[src/rtl/ps2_pkg.sv]
// Shared types and helpers for the PS/2 mouse tracker.
// Optional odd-parity enforcement is selected with MOUSE_PARITY_CHK_EN.
package ps2_pkg;

   localparam int PS2_FRAME_BITS = 11;

   typedef enum logic {
      IDLE  = 1'b0,
      SHIFT = 1'b1
   } rx_state_e;

   typedef enum logic [1:0] {
      WAIT_B0 = 2'd0,
      WAIT_B1 = 2'd1,
      WAIT_B2 = 2'd2
   } pkt_state_e;

   typedef struct packed {
      logic [2:0] btn;
      logic       sx;
      logic       sy;
      logic       ox;
      logic       oy;
      logic [7:0] dx;
      logic [7:0] dy;
   } mouse_pkt_t;

   // Saturate a signed candidate position into [0, max].
   function automatic logic [15:0] sat_pos(input logic signed [17:0] v,
                                           input logic [15:0]        max);
      if (v < 18'sd0)
         return 16'd0;
      else if (v > $signed({2'b00, max}))
         return max;
      else
         return v[15:0];
   endfunction

endpackage

[src/rtl/ps2_rx_byte.sv]
// PS/2 byte receiver: synchronizer, clock glitch filter, 11-bit frame shifter,
// frame/parity error and idle timeout. Parity check only with MOUSE_PARITY_CHK_EN.
module ps2_rx_byte
   import ps2_pkg::*;
#(
   parameter int FILTER_LEN  = 8,
   parameter int TIMEOUT_CYC = 8000
) (
   input  logic       i_clk,
   input  logic       i_rst_n,
   input  logic       i_ps2_clk,
   input  logic       i_ps2_data,
   input  logic       i_busy,
   output logic [7:0] o_byte,
   output logic       o_byte_valid,
   output logic       o_frame_err,
   output logic       o_parity_err,
   output logic       o_timeout
);

   localparam int FW = $clog2(FILTER_LEN + 1);
   localparam int TW = $clog2(TIMEOUT_CYC + 1);
   localparam logic [3:0] STOP_IDX = 4'(PS2_FRAME_BITS - 1);

   logic [1:0]    clk_sync_q, data_sync_q;
   logic          ps2_clk_s, ps2_data_s;
   logic [FW-1:0] filt_cnt_q;
   logic          filt_level_q;
   logic          filt_flip, fall;
   rx_state_e     state_q, state_d;
   logic [3:0]    bit_cnt_q;
   logic [7:0]    shift_q;
   logic [TW-1:0] tmr_q;
   logic          active, timeout_hit;
`ifdef MOUSE_PARITY_CHK_EN
   logic          parity_q;
`endif

   assign ps2_clk_s  = clk_sync_q[1];
   assign ps2_data_s = data_sync_q[1];

   // A new clock level is accepted once it has held for FILTER_LEN cycles.
   assign filt_flip = (ps2_clk_s != filt_level_q) && (filt_cnt_q == FW'(FILTER_LEN - 1));
   assign fall      = filt_flip && filt_level_q;

   assign active      = (state_q == SHIFT) || i_busy;
   assign timeout_hit = active && !fall && (tmr_q == TW'(TIMEOUT_CYC - 1));

   always_ff @(posedge i_clk or negedge i_rst_n) begin
      if (!i_rst_n) begin
         clk_sync_q   <= 2'b11;
         data_sync_q  <= 2'b11;
         filt_cnt_q   <= '0;
         filt_level_q <= 1'b1;
      end else begin
         clk_sync_q  <= {clk_sync_q[0], i_ps2_clk};
         data_sync_q <= {data_sync_q[0], i_ps2_data};
         if (ps2_clk_s == filt_level_q) begin
            filt_cnt_q <= '0;
         end else if (filt_flip) begin
            filt_level_q <= ps2_clk_s;
            filt_cnt_q   <= '0;
         end else begin
            filt_cnt_q <= filt_cnt_q + 1'b1;
         end
      end
   end

   always_ff @(posedge i_clk or negedge i_rst_n) begin
      if (!i_rst_n) state_q <= IDLE;
      else          state_q <= state_d;
   end

   always_comb begin
      state_d = state_q;
      case (state_q)
         IDLE:  if (fall && !ps2_data_s) state_d = SHIFT;
         SHIFT: if (timeout_hit || (fall && bit_cnt_q == STOP_IDX)) state_d = IDLE;
         default: state_d = IDLE;
      endcase
   end

   always_ff @(posedge i_clk or negedge i_rst_n) begin
      if (!i_rst_n) begin
         bit_cnt_q    <= '0;
         shift_q      <= '0;
         tmr_q        <= '0;
         o_byte_valid <= 1'b0;
         o_frame_err  <= 1'b0;
         o_parity_err <= 1'b0;
         o_timeout    <= 1'b0;
`ifdef MOUSE_PARITY_CHK_EN
         parity_q     <= 1'b0;
`endif
      end else begin
         o_byte_valid <= 1'b0;
         o_frame_err  <= 1'b0;
         o_parity_err <= 1'b0;
         o_timeout    <= timeout_hit;
         if (!active || fall || timeout_hit) tmr_q <= '0;
         else                                tmr_q <= tmr_q + 1'b1;

         if (fall) begin
            if (state_q == IDLE) begin
               if (ps2_data_s) o_frame_err <= 1'b1;
               bit_cnt_q <= 4'd1;
            end else begin
               bit_cnt_q <= bit_cnt_q + 1'b1;
               if (bit_cnt_q <= 4'd8) shift_q <= {ps2_data_s, shift_q[7:1]};
`ifdef MOUSE_PARITY_CHK_EN
               if (bit_cnt_q == 4'd9) parity_q <= ps2_data_s;
`endif
               if (bit_cnt_q == STOP_IDX) begin
                  if (!ps2_data_s)
                     o_frame_err <= 1'b1;
`ifdef MOUSE_PARITY_CHK_EN
                  else if (!(^{shift_q, parity_q}))
                     o_parity_err <= 1'b1;
`endif
                  else
                     o_byte_valid <= 1'b1;
               end
            end
         end
      end
   end

   assign o_byte = shift_q;

endmodule

[src/rtl/ps2_mouse_tracker.sv]
// PS/2 mouse tracker: packet assembly, clamped absolute position, button state.
// Define MOUSE_PARITY_CHK_EN to drop bytes with even parity.
module ps2_mouse_tracker
   import ps2_pkg::*;
#(
   parameter int X_MAX       = 3159,
   parameter int Y_MAX       = 2363,
   parameter int X_INIT      = 1600,
   parameter int Y_INIT      = 1200,
   parameter int GAIN_SHIFT  = 0,
   parameter int FILTER_LEN  = 8,
   parameter int TIMEOUT_CYC = 8000
) (
   input  logic        i_clk,
   input  logic        i_rst_n,
   input  logic        i_ps2_clk,
   input  logic        i_ps2_data,
   input  logic        i_recenter,
   output logic [15:0] o_mouse_x,
   output logic [15:0] o_mouse_y,
   output logic        o_mouse_left,
   output logic        o_mouse_right,
   output logic        o_mouse_middle,
   output logic        o_packet_valid,
   output logic        o_err
);

   logic [7:0]        rx_byte;
   logic              rx_valid, rx_frame_err, rx_parity_err, rx_timeout;
   pkt_state_e        pkt_state_q, pkt_state_d;
   logic              sync_err, apply;
   logic [7:0]        b0_q, b1_q;
   mouse_pkt_t        pkt;
   logic signed [17:0] dx_ext, dy_ext, x_sum, y_sum;

   ps2_rx_byte #(
      .FILTER_LEN  (FILTER_LEN),
      .TIMEOUT_CYC (TIMEOUT_CYC)
   ) u_rx (
      .i_clk        (i_clk),
      .i_rst_n      (i_rst_n),
      .i_ps2_clk    (i_ps2_clk),
      .i_ps2_data   (i_ps2_data),
      .i_busy       (pkt_state_q != WAIT_B0),
      .o_byte       (rx_byte),
      .o_byte_valid (rx_valid),
      .o_frame_err  (rx_frame_err),
      .o_parity_err (rx_parity_err),
      .o_timeout    (rx_timeout)
   );

   always_ff @(posedge i_clk or negedge i_rst_n) begin
      if (!i_rst_n) pkt_state_q <= WAIT_B0;
      else          pkt_state_q <= pkt_state_d;
   end

   // Timeout and parity errors abandon any partial packet.
   always_comb begin
      pkt_state_d = pkt_state_q;
      sync_err    = 1'b0;
      apply       = 1'b0;
      if (rx_timeout || rx_parity_err) begin
         pkt_state_d = WAIT_B0;
      end else if (rx_valid) begin
         case (pkt_state_q)
            WAIT_B0: begin
               if (rx_byte[3]) pkt_state_d = WAIT_B1;
               else            sync_err    = 1'b1;
            end
            WAIT_B1: pkt_state_d = WAIT_B2;
            WAIT_B2: begin
               pkt_state_d = WAIT_B0;
               apply       = 1'b1;
            end
            default: pkt_state_d = WAIT_B0;
         endcase
      end
   end

   always_ff @(posedge i_clk or negedge i_rst_n) begin
      if (!i_rst_n) begin
         b0_q <= '0;
         b1_q <= '0;
      end else if (rx_valid) begin
         if (pkt_state_q == WAIT_B0) b0_q <= rx_byte;
         if (pkt_state_q == WAIT_B1) b1_q <= rx_byte;
      end
   end

   // Byte 2 is still on rx_byte during the apply cycle.
   assign pkt = '{btn: b0_q[2:0], sx: b0_q[4], sy: b0_q[5], ox: b0_q[6], oy: b0_q[7],
                  dx: b1_q, dy: rx_byte};

   assign dx_ext = pkt.ox ? 18'sd0 : 18'($signed({pkt.sx, pkt.dx}));
   assign dy_ext = pkt.oy ? 18'sd0 : 18'($signed({pkt.sy, pkt.dy}));
   assign x_sum  = $signed({2'b00, o_mouse_x}) + (dx_ext <<< GAIN_SHIFT);
   assign y_sum  = $signed({2'b00, o_mouse_y}) + (dy_ext <<< GAIN_SHIFT);

   always_ff @(posedge i_clk or negedge i_rst_n) begin
      if (!i_rst_n) begin
         o_mouse_x      <= 16'(X_INIT);
         o_mouse_y      <= 16'(Y_INIT);
         o_mouse_left   <= 1'b0;
         o_mouse_right  <= 1'b0;
         o_mouse_middle <= 1'b0;
         o_packet_valid <= 1'b0;
         o_err          <= 1'b0;
      end else begin
         o_packet_valid <= apply;
         o_err          <= rx_frame_err | rx_parity_err | rx_timeout | sync_err;
         if (apply) begin
            o_mouse_left   <= pkt.btn[0];
            o_mouse_right  <= pkt.btn[1];
            o_mouse_middle <= pkt.btn[2];
         end
         if (i_recenter) begin
            o_mouse_x <= 16'(X_INIT);
            o_mouse_y <= 16'(Y_INIT);
         end else if (apply) begin
            o_mouse_x <= sat_pos(x_sum, 16'(X_MAX));
            o_mouse_y <= sat_pos(y_sum, 16'(Y_MAX));
         end
      end
   end

endmodule
[config.mk]
export PLATFORM = ihp-sg13g2
export DESIGN_NAME = ps2_mouse_tracker
export DESIGN_NICKNAME = d
export VERILOG_FILES = /design/src/rtl/ps2_pkg.sv /design/src/rtl/ps2_rx_byte.sv /design/src/rtl/ps2_mouse_tracker.sv
export SDC_FILE = /design/constraint.sdc
export NUM_CORES = 1
export LEC_CHECK = 0
export BUFFER_PORTS_ARGS = -buffer_cell sg13g2_buf_2
export CORE_ASPECT_RATIO = 1.5
export CORE_UTILIZATION = 45
export DETAILED_ROUTE_END_ITERATION = 16
export PLACE_DENSITY_LB_ADDON = 0.08
export SYNTH_ARGS = -nofsm -noshare
export SYNTH_HDL_FRONTEND = slang
export SYNTH_HIERARCHICAL = 1
export SYNTH_SLANG_ARGS = --single-unit
[constraint.sdc]
create_clock -name i_clk -period 2.5 [get_ports i_clk]
set_input_delay 0.125 -clock i_clk [delete_from_list [all_inputs] [get_ports i_clk]]
set_output_delay 0.125 -clock i_clk [all_outputs]
set_load 0.1 [all_outputs]
==> flow_summary.yaml, run 1 <==
worst_setup_path:
  critical_path.top_delay_family: "compound AO/OA/AOI/OAI gates"
  crit_type: "flop to flop"
  end_kind: "flop"
  rr_startpoint: "o_mouse_x[0]$_DFFE_PN0P_"
  crit_path_top_delay_cell: "a221oi_1"
  cp-start-kind: "flop"
  rr_endpoint: "o_mouse_x[5]$_DFFE_PN0P_"
  slowest_delay_ns: 0.32
  crit_buf_inv: 0
  r2r_setup_slack_ns: 0.17
  path_cells: "a22oi_1 > or4_2 > a21o_1 > a221oi_1 > o21ai_1 > and2_1 > a221oi_1 > and4_2 > or2_1 > a21o_1"
  required_ns: 2.69
  r2r_cells: 10
  worstPathMaxFanout: 7
  crit_arrival_ns: 2.51
die:
  core_region_area_sq_um: 23400
  std_cell_rows: 49
  dieArea_sq_um: 36400
  nWellTaps: 0
  ios: 42
  start_util_pct: 46.4
  die_x_um: 162
  die_h_um: 225
synthesis:
  synthFlopType: "dfrbpq_1"
  syn-cell-area_sq_um: 10800
  synth_compound_area_share_pct: 16.3
  synthTopCellsByCount: "dfrbpq_1 (84), nor2_1 (82), o21ai_1 (66)"
  synthMuxAreaShare_pct: 5.42
  yosysTopAreaCellShare_pct: 38.0
  yosysWarnings: 4
  netlist_instances: 751
  yosysSeqAreaShare_pct: 38.0
  synth-simple-area-share_pct: 26.7
  avgSynthCellArea_sq_um: 14.4
  synth_xor_area_share_pct: 4.82
  ys_seq_elements: 84
  yosysTopAreaCell: "dfrbpq_1"
  synthDistinctLibCells: 37
  synth_most_common_cell: "dfrbpq_1"
  synth_top_cells_by_area: "dfrbpq_1 (38%), o21ai_1 (5.5%), nor2_1 (5.5%)"
  synth_comb_area_leader: "simple AND/OR/NAND/NOR gates"
finish:
  drive_above_1_share_pct: 7.84
  num_antenna_cells: 0
  final_core_util_pct: 50.3
  instances_no_fill: 816
  area_delta_synth_final_pct: 8.49
  nNetsFinal: 811
power:
  ir_drop_mv: 3.93
  power_mw: 3.55
  power.density_nw_per_um2: 302
  leakage_nw: 776
detailed_routing:
  vias: 5596
  drt_first_pass_iters: 4
  wl_per_cell_um: 27.8
  ant_nets: 0
  route.metal4.wl_um: 1340
  route.metal3.wl_um: 8430
  routed_via_density: 6.86
  drc: 0
  drt-metal2-wl_um: 12900
  drt_wl_total_um: 22700
  drt_iter0_drc: 412
status:
  outcome: "finished with violations"
  failed_checks: "fanout limit"
grt:
  grtUsagemetal2_pct: 23.9
  grt_pass1_vias: 5352
  grt_pass1_wl_um: 35700
  antenna_found_initial: 0
  gr-usage-all-layers_pct: 8.50
  grt_start_max_net_pins: 17
  grt.metal4_usage_pct: 0.452
  grt_overflow: 0
  metal3_usage_pct: 11.1
  gr-max-usage-layer: "Metal2"
clocking:
  cts.path.max_buffers: 2
  cts_buffers: 17
  cts_root_buffer: "buf_8"
  clock_latency_ns: 0.30
  htree_levels: 4
  cts_sinks: 84
  cts_tree: "built"
  path_clk_slew_ns: 0.03
timing:
  setup_viol: 0
  maxSlewHeadroom_pct: 80.0
  fin_worst_skew_ns: 0.0124
  slew_viol_final: 0
  fin_setup_tns_ns: 0
  clock.fmax_mhz: 430
  whs_ns: 0.0564
  drv_fanout: 1
  hold_viol: 0
  period_share_pct: 93.1
  fin_crit_ns: 2.33
  tightest_slew_ns: 0.501
  rsz0062_at_grt: "false"
job:
  cap_violations: 0
placement:
  gp_congestion: 0.461
  io_buffer_count: 33
  dp_hpwl_um: 17700
  post-place-cells: 778
min_path:
  min_path_type: "primary input to asynchronous set/reset pin"
## worst register-to-register path: cells and delay by family (launching register included)
kind            cells  stage delay (ns)
compound gates      6             1.10
flops               1             0.25
simple gates        4             0.85
## how the worst max path moves through the flow
stage / from / endpoint / cells after the start / slack (ns)
after floorplan: o_mouse_x[0]$_DFFE_PN0P_ / o_mouse_x[5]$_DFFE_PN0P_ / 13 / 0.11
after global placement: u_rx/o_byte[0]$_DFFE_PN0P_ / o_mouse_y[2]$_DFFE_PN0P_ / 11 / 0.24
after detailed placement: u_rx/o_byte[0]$_DFFE_PN0P_ / o_mouse_y[2]$_DFFE_PN0P_ / 11 / 0.15
after CTS: o_mouse_y[0]$_DFFE_PN0P_ / o_mouse_y[2]$_DFFE_PN0P_ / 11 / 0.13
after global routing: o_mouse_y[0]$_DFFE_PN0P_ / o_mouse_y[2]$_DFFE_PN0P_ / 13 / 0.02
final: o_mouse_x[0]$_DFFE_PN0P_ / o_mouse_x[5]$_DFFE_PN0P_ / 10 / 0.17
## cells in the final DEF, fill, tap and decap left out, types with 8 or more instances in the layout
cell type,instances
buf_1,63
nor4_1,14
nor2_1,82
nand2b_1,14
and2_1,25
or2_1,10
buf_2,35
a21o_1,22
nor2b_1,10
buf_16,16
a221oi_1,24
mux2_1,28
nand4_1,18
or3_1,8
xor2_1,9
a21oi_1,43
and3_1,9
xnor2_1,27
nand3_1,22
a22oi_1,12
dfrbpq_1,84
nor3_1,38
inv_1,46
tielo,9
nand2_1,57
o21ai_1,66
## final cells by class
class,count,area (sq um)
clock buffers,17,749
clock inverters,12,65.3
fillers,1408,11600
inverters,35,192
multi-input cells,559,5760
flip-flops and latches,84,4120
tie cells,9,65.3
repair buffers,100,807
## state kept, by name, summed over array words and instances, names as in the netlist
signal / cells
u_rx/state_q: 1
o_packet_valid: 1
o_mouse_left: 1
o_mouse_right: 1
u_rx/data_sync_q: 2
u_rx/bit_cnt_q: 4
u_rx/clk_sync_q: 2
pkt_state_q: 2
u_rx/o_frame_err: 1
o_mouse_x: 12
u_rx/filt_cnt_q: 4
o_mouse_y: 12
u_rx/o_byte_valid: 1
o_mouse_middle: 1
u_rx/o_timeout: 1
u_rx/filt_level_q: 1
u_rx/tmr_q: 13
u_rx/o_byte: 8
b1_q: 8
b0_q: 7
o_err: 1
## layer usage
layer   up-vias  part of all wire, %
Metal1     2798                    -
Metal2     2597                   57
Metal3      199                   37
Metal4        2                  5.9
Metal5        -                0.026
## metrics by stage
stage,instance area [sq um],setup WS [ns]
2_1_floorplan,10900,0.105
3_5_place_dp,10900,0.151
6_report,11800,0.173
5_1_grt,11800,0.0215
3_3_place_gp,10900,0.240
4_1_cts,11700,0.132
## where the power goes
| group | total [mW] | internal, mW | switching (mW) |
|---|---|---|---|
| Sequential | 1.92 | 1.88 | 0.0352 |
| Combinational | 0.207 | 0.0668 | 0.140 |
| Clock | 1.43 | 0.972 | 0.454 |
| Total | 3.55 | 2.92 | 0.629 |
## repair_timing
| item | CTS | global route |
|---|---|---|
| hold buffers | 2 | 0 |
| resized for setup | 0 | 0 |
| setup buffers | 0 | 7 |
| hold endpoints to repair | 2 | 0 |
| setup endpoints to repair | 0 | 15 |
## cells by family (layout without fill, tap and decap cells)
kind of cell,Yosys count,in the layout
buffers and inverters,106,164
and+or+nand+nor,323,323
muxes,32,32
AOI/OAI and AO/OA,168,168
xor gates and xnor gates,36,36
DFF,84,84
other,2,9
(Power assumes the default switching activity.)
==> inputs of run 2 (changes only) <==
--- a/config.mk
+++ b/config.mk
@@ -9,7 +9,7 @@
 export CORE_ASPECT_RATIO = 1.5
 export CORE_UTILIZATION = 45
 export DETAILED_ROUTE_END_ITERATION = 16
-export PLACE_DENSITY_LB_ADDON = 0.08
+export PLACE_DENSITY = 0.68
 export SYNTH_ARGS = -nofsm -noshare
 export SYNTH_HDL_FRONTEND = slang
 export SYNTH_HIERARCHICAL = 1
==> constraint.sdc (replaced) <==
create_clock -name i_clk -period 2.9 [get_ports i_clk]
set_input_delay 0.145 -clock i_clk [delete_from_list [all_inputs] [get_ports i_clk]]
set_output_delay 0.145 -clock i_clk [all_outputs]
set_load 0.1 [all_outputs]
==> flow_summary.yaml, run 2 (same netlist as run 1, synthesis figures left out) <==
grt:
  grt_pass1_wl_um: 34300
  grt_pass1_vias: 5250
  gr-usage-all-layers_pct: 8.02
  antenna_found_initial: 0
  grt_overflow: 0
  grt_start_max_net_pins: 17
placement:
  dpl_cell_area_sq_um: 10800
  place_ws_ns: 0.516
  io_buffer_count: 33
  gp_congestion: 0.486
  dp_hpwl_um: 16700
timing:
  setup_viol: 0
  rsz0062_at_grt: "false"
  period_share_pct: 84.3
  maxSlewHeadroom_pct: 81.8
  drv_fanout: 1
  fin_setup_tns_ns: 0
  slew_viol_final: 0
  setup_ws_ns: 0.455
  fin_worst_skew_ns: 0.0123
  whs_ns: 0.0927
  hold_viol: 0
  clock.fmax_mhz: 409
  tightest_slew_ns: 0.456
  fin_crit_ns: 2.45
finish:
  area_delta_synth_final_pct: 7.72
  regMostFlops: "u_rx/tmr_q"
  final_core_util_pct: 49.9
  stdcell_area_sq_um: 11700
  num_antenna_cells: 0
  reg_top3: "u_rx/tmr_q: 13 flops, o_mouse_x: 12 flops, o_mouse_y: 12 flops"
  layout_commonest_cell: "dfrbpq_1"
  nNetsFinal: 800
  nFillCells: 1383
  largest_register_ffs: 13
  drive_above_1_share_pct: 7.70
  final_cell_mix: "dfrbpq_1 (84), nor2_1 (82), o21ai_1 (66)"
power:
  leakage_nw: 786
  pwr-share-seq_pct: 54.1
  comb_power_share_pct: 5.8
  intPower_mw: 2.52
  clockPowerShare_pct: 40.0
  p_switching_uw: 536
  power.density_nw_per_um2: 262
  ir_drop_mv: 12.2
  swShare_pct: 17.5
detailed_routing:
  route.metal4.wl_um: 1400
  ant_nets: 0
  route.metal3.wl_um: 8140
  drt_iter0_drc: 374
  routed_via_density: 6.98
  drt_first_pass_iters: 4
  vias: 5621
  drt_wl_total_um: 21400
  drc: 0
  drt-metal2-wl_um: 11800
  wl_per_cell_um: 26.6
clocking:
  cts_buffers: 17
  cts_root_buffer: "buf_8"
  cts.path.max_buffers: 2
  postCtsSetupBuffers: 0
  cts_sinks: 84
  cts_tree: "built"
  clock_latency_ns: 0.30
  path_clk_slew_ns: 0.03
  htree_levels: 4
die:
  die_h_um: 225
  dieArea_sq_um: 36400
  die_x_um: 162
  nWellTaps: 0
  ios: 42
  std_cell_rows: 49
  start_util_pct: 46.4
  core_region_area_sq_um: 23400
worst_setup_path:
  crit_type: "flop to flop"
  worstPathMaxFanout: 7
  required_ns: 3.08
  end_kind: "flop"
  cp-start-kind: "flop"
  crit_arrival_ns: 2.62
  r2r_cells: 11
status:
  outcome: "finished with violations"
  failed_checks: "fanout limit"
min_path:
  min_path_type: "primary input to asynchronous set/reset pin"
job:
  cap_violations: 0
-- run 2: cell count changes in the layout (fill, tap and decap cells not counted) --
| cell | before | now |
|---|---|---|
| buf_1 | 63 | 54 |
| buf_2 | 35 | 33 |
-- run 2: power groups by stage --
stage	combinational [mW]	sequential (mW)	clock, mW
detailed placement	0.176	1.67	0
global placement	0.171	1.66	0
global route	0.194	1.66	1.29
CTS	0.178	1.65	1.24
finish	0.178	1.65	1.22
floorplan	0.115	1.68	0
-- run 2: cell type report --
cell class / count / area [sq um] / share of cell area, %
clock inverters: 12 / 65.3 / 0.559
flip-flops and latches: 84 / 4120 / 35.2
inverters: 35 / 192 / 1.65
repair buffers: 89 / 724 / 6.20
multi-input cells: 559 / 5760 / 49.4
clock buffers: 17 / 749 / 6.42
tie cells: 9 / 65.3 / 0.559
-- run 2: metrics by stage --
step	power, mW	instances
2_1_floorplan	1.80	758
3_3_place_gp	1.84	774
3_5_place_dp	1.84	774
4_1_cts	3.07	805
5_1_grt	3.14	805
6_report	3.06	805
-- run 2: per-layer routing --
layer   GRT usage, %  up-vias  share of wire, %
Metal1             -     2774                 -
Metal2          22.2     2602                55
Metal3          10.5      245                38
Metal4         0.720        0               6.6
Metal5             0        -                 0
-- run 2: what timing repair did --
| item | 4_1_cts | 5_1_grt |
|---|---|---|
| hold endpoints to repair | 2 | 0 |
| gates resized for setup | 0 | 0 |
| hold buffers | 2 | 0 |
-- run 2: critical path, stage by stage, from the launching register on --
cell and delay [ns]:
dfrbpq_1 0.20, buf_1 0.14, a21o_1 0.15, a221oi_1 0.28
a221oi_1 0.29, o21ai_1 0.21, nand4_1 0.23, a21o_1 0.17
a221oi_1 0.13, and4_2 0.23, or2_1 0.17, a21o_1 0.14
-- run 2: worst paths after layout --
kind / startpoint / end / slack, ns
min in group i_clk: i_recenter / o_mouse_y[10]$_DFFE_PN1P_ / 0.17
max: o_mouse_x[3]$_DFFE_PN0P_ / o_mouse_x[5]$_DFFE_PN0P_ / 0.45
max in group asynchronous: i_rst_n / o_err$_DFF_PN0_ / 1.92
min: i_rst_n / b0_q[7]$_DFFE_PN0P_ / 0.09
max reg2reg: o_mouse_x[3]$_DFFE_PN0P_ / o_mouse_x[5]$_DFFE_PN0P_ / 0.45
min reg2reg: u_rx/data_sync_q[0]$_DFF_PN1_ / u_rx/data_sync_q[1]$_DFF_PN1_ / 0.19
==> inputs of run 3 (changes only) <==
--- a/config.mk
+++ b/config.mk
@@ -5,11 +5,12 @@
 export SDC_FILE = /design/constraint.sdc
 export NUM_CORES = 1
 export LEC_CHECK = 0
+export ABC_AREA = 1
 export BUFFER_PORTS_ARGS = -buffer_cell sg13g2_buf_2
 export CORE_ASPECT_RATIO = 1.5
 export CORE_UTILIZATION = 45
 export DETAILED_ROUTE_END_ITERATION = 16
-export PLACE_DENSITY = 0.68
+export PLACE_DENSITY = 0.7
 export SYNTH_ARGS = -nofsm -noshare
 export SYNTH_HDL_FRONTEND = slang
 export SYNTH_HIERARCHICAL = 1
==> constraint.sdc (replaced) <==
create_clock -name i_clk -period 2.5 [get_ports i_clk]
set_input_delay 0.125 -clock i_clk [delete_from_list [all_inputs] [get_ports i_clk]]
set_output_delay 0.125 -clock i_clk [all_outputs]
set_load 0.1 [all_outputs]
==> flow_summary.yaml, run 3 <==
detailed_routing:
  ant_nets: 0
  wl_per_cell_um: 22.0
  drt_iter0_drc: 286
  drt_first_pass_iters: 4
  vias: 3790
  routed_via_density: 5.92
  drc: 0
  drt_wl_total_um: 14100
timing:
  fin_setup_tns_ns: 0
  maxSlewHeadroom_pct: 80.8
  drv_fanout: 1
  hold_viol: 0
  fin_crit_ns: 2.26
  clock.fmax_mhz: 443
  setup_viol: 0
  fin_worst_skew_ns: 0.00644
  tightest_slew_ns: 0.482
  rsz0062_at_grt: "false"
  period_share_pct: 90.4
  slew_viol_final: 0
clocking:
  postCtsSetupBuffers: 0
  cts_tree: "built"
  cts_root_buffer: "buf_8"
  path_clk_slew_ns: 0.03
  cts.path.max_buffers: 2
  clock_latency_ns: 0.30
  cts_buffers: 17
  htree_levels: 4
  cts_sinks: 84
synthesis:
  yosysTopAreaCellShare_pct: 49.9
  synth_top_cells_by_area: "dfrbpq_1 (50%), nand2_1 (9.9%), inv_1 (4.5%)"
  yosysSeqAreaShare_pct: 49.9
  yosysTopAreaCell: "dfrbpq_1"
  yosysWarnings: 4
  synth_most_common_cell: "nand2_1"
  syn-cell-area_sq_um: 8250
  netlist_instances: 560
  synthDistinctLibCells: 32
  synthTopCellsByCount: "nand2_1 (113), dfrbpq_1 (84), inv_1 (68)"
  synthFlopType: "dfrbpq_1"
  ys_seq_elements: 84
  avgSynthCellArea_sq_um: 14.7
finish:
  largest_register_ffs: 13
  regMostFlops: "u_rx/tmr_q"
  num_antenna_cells: 0
  layout_commonest_cell: "nand2_1"
  instances_no_fill: 640
  area_delta_synth_final_pct: 15.1
  reg_top3: "u_rx/tmr_q: 13 flops, o_mouse_x: 12 flops, o_mouse_y: 12 flops"
  drive_above_1_share_pct: 13.1
  nNetsFinal: 635
  final_cell_mix: "nand2_1 (113), dfrbpq_1 (84), inv_1 (80)"
die:
  core_region_area_sq_um: 17900
  dieArea_sq_um: 29200
  die_x_um: 146
  ios: 42
  die_h_um: 201
  nWellTaps: 0
  start_util_pct: 46.2
  std_cell_rows: 43
worst_setup_path:
  cp-start-kind: "flop"
  crit_type: "flop to flop"
  required_ns: 2.68
  r2r_setup_slack_ns: 0.24
  worstPathMaxFanout: 8
  crit_arrival_ns: 2.44
  end_kind: "flop"
placement:
  io_buffer_count: 33
  post-place-cells: 609
  gp_congestion: 0.501
  dp_hpwl_um: 11000
grt:
  antenna_found_initial: 0
  grt_pass1_vias: 3641
  grt_overflow: 0
  grt_start_max_net_pins: 17
  grt_pass1_wl_um: 22700
  gr-usage-all-layers_pct: 6.84
power:
  ir_drop_mv: 10.3
  power.density_nw_per_um2: 365
  leakage_nw: 576
status:
  failed_checks: "fanout limit"
  outcome: "finished with violations"
job:
  cap_violations: 0
min_path:
  min_path_type: "primary input to flop"
## run 3: cell count changes after synthesis, moves of 24 or more
cell	before	now
nand2_1	57	113
o21ai_1	66	39
nor2_1	82	39
inv_1	34	68
a221oi_1	24	0
buf_1	46	14
## run 3: repair_timing
item,4_1_cts,5_1_grt
hold buffers,2,0
gates resized for setup,0,1
setup endpoints to repair,0,2
endpoints found under the hold margin,2,0
## run 3: final timing paths
| kind | startpoint | end | cells past startpoint |
|---|---|---|---|
| max in group asynchronous | i_rst_n | o_mouse_x[10]$_DFFE_PN1P_ | 4 |
| setup reg to reg | b0_q[6]$_DFFE_PN0P_ | o_mouse_x[0]$_DFFE_PN0P_ | 22 |
| hold reg to reg | u_rx/data_sync_q[0]$_DFF_PN1_ | u_rx/data_sync_q[1]$_DFF_PN1_ | 0 |
| setup / recovery | b0_q[6]$_DFFE_PN0P_ | o_mouse_x[0]$_DFFE_PN0P_ | 22 |
| min in group asynchronous | i_rst_n | u_rx/bit_cnt_q[3]$_DFFE_PN0P_ | 1 |
| hold / removal | i_recenter | o_mouse_x[8]$_DFFE_PN0P_ | 4 |
## run 3: kinds of logic (layout without fill, tap and decap cells)
group / after synthesis / count (layout) / share of synthesized area (%)
buffers and inverters: 89 / 162 / 6.64
AOI/OAI and AO/OA: 77 / 77 / 8.60
and+or+nand+nor: 270 / 270 / 27.5
other: 2 / 9 / 0.176
xor gates and xnor gates: 27 / 27 / 4.75
muxes: 11 / 11 / 2.42
DFF: 84 / 84 / 49.9
## run 3: power breakdown
group	total [mW]	switching, mW	internal (mW)
combinational	0.143	0.103	0.0398
clock	1.41	0.434	0.971
sequential	1.92	0.0276	1.89
total	3.47	0.565	2.90
## run 3: critical path: stages, from the launching register on
cell	delay (ns)
dfrbpq_1	0.23
inv_4	0.06
buf_2	0.11
nand3_1	0.09
nand3_1	0.15
nand2_2	0.06
nand2_1	0.05
and2_1	0.09
nand2_2	0.03
and2_2	0.11
nand2_2	0.05
nand3_1	0.06
nand3_1	0.08
nand2_1	0.08
nand2_1	0.06
nand2_1	0.05
nand2_2	0.07
inv_1	0.04
nand4_1	0.36
buf_1	0.18
nand3_1	0.05
nand2_1	0.05
nand2_1	0.04
## run 3: layout make-up
type	instances	area [sq um]
clock buffer	17	749
clock inverter	12	65.3
fill	1012	8370
inverter	71	399
multi-input combinational	385	3570
sequential	84	4120
tie	9	65.3
timing repair buffer	62	532
## run 3: layer usage
metal | global-route usage [%] | up-vias | wire length, um
Metal5 | 0 | - | 0
Metal4 | 0.194 | 0 | 768
Metal3 | 9.04 | 112 | 5210
Metal2 | 19.7 | 1665 | 8080
Metal1 | - | 2013 | -
## run 3: metrics by stage
step	setup slack (ns)	utilization (%)	hold slack, ns	cell area [sq um]	power [mW]
floorplan	0.375	-	0.176	8300	2.03
global placement	0.325	48.4	0.184	8650	2.06
detailed placement	0.255	48.4	0.184	8650	2.07
CTS	0.224	53.2	0.0359	9500	3.49
global route	0.0497	53.2	0.0531	9500	3.57
finish	0.241	53.2	0.0678	9500	3.47
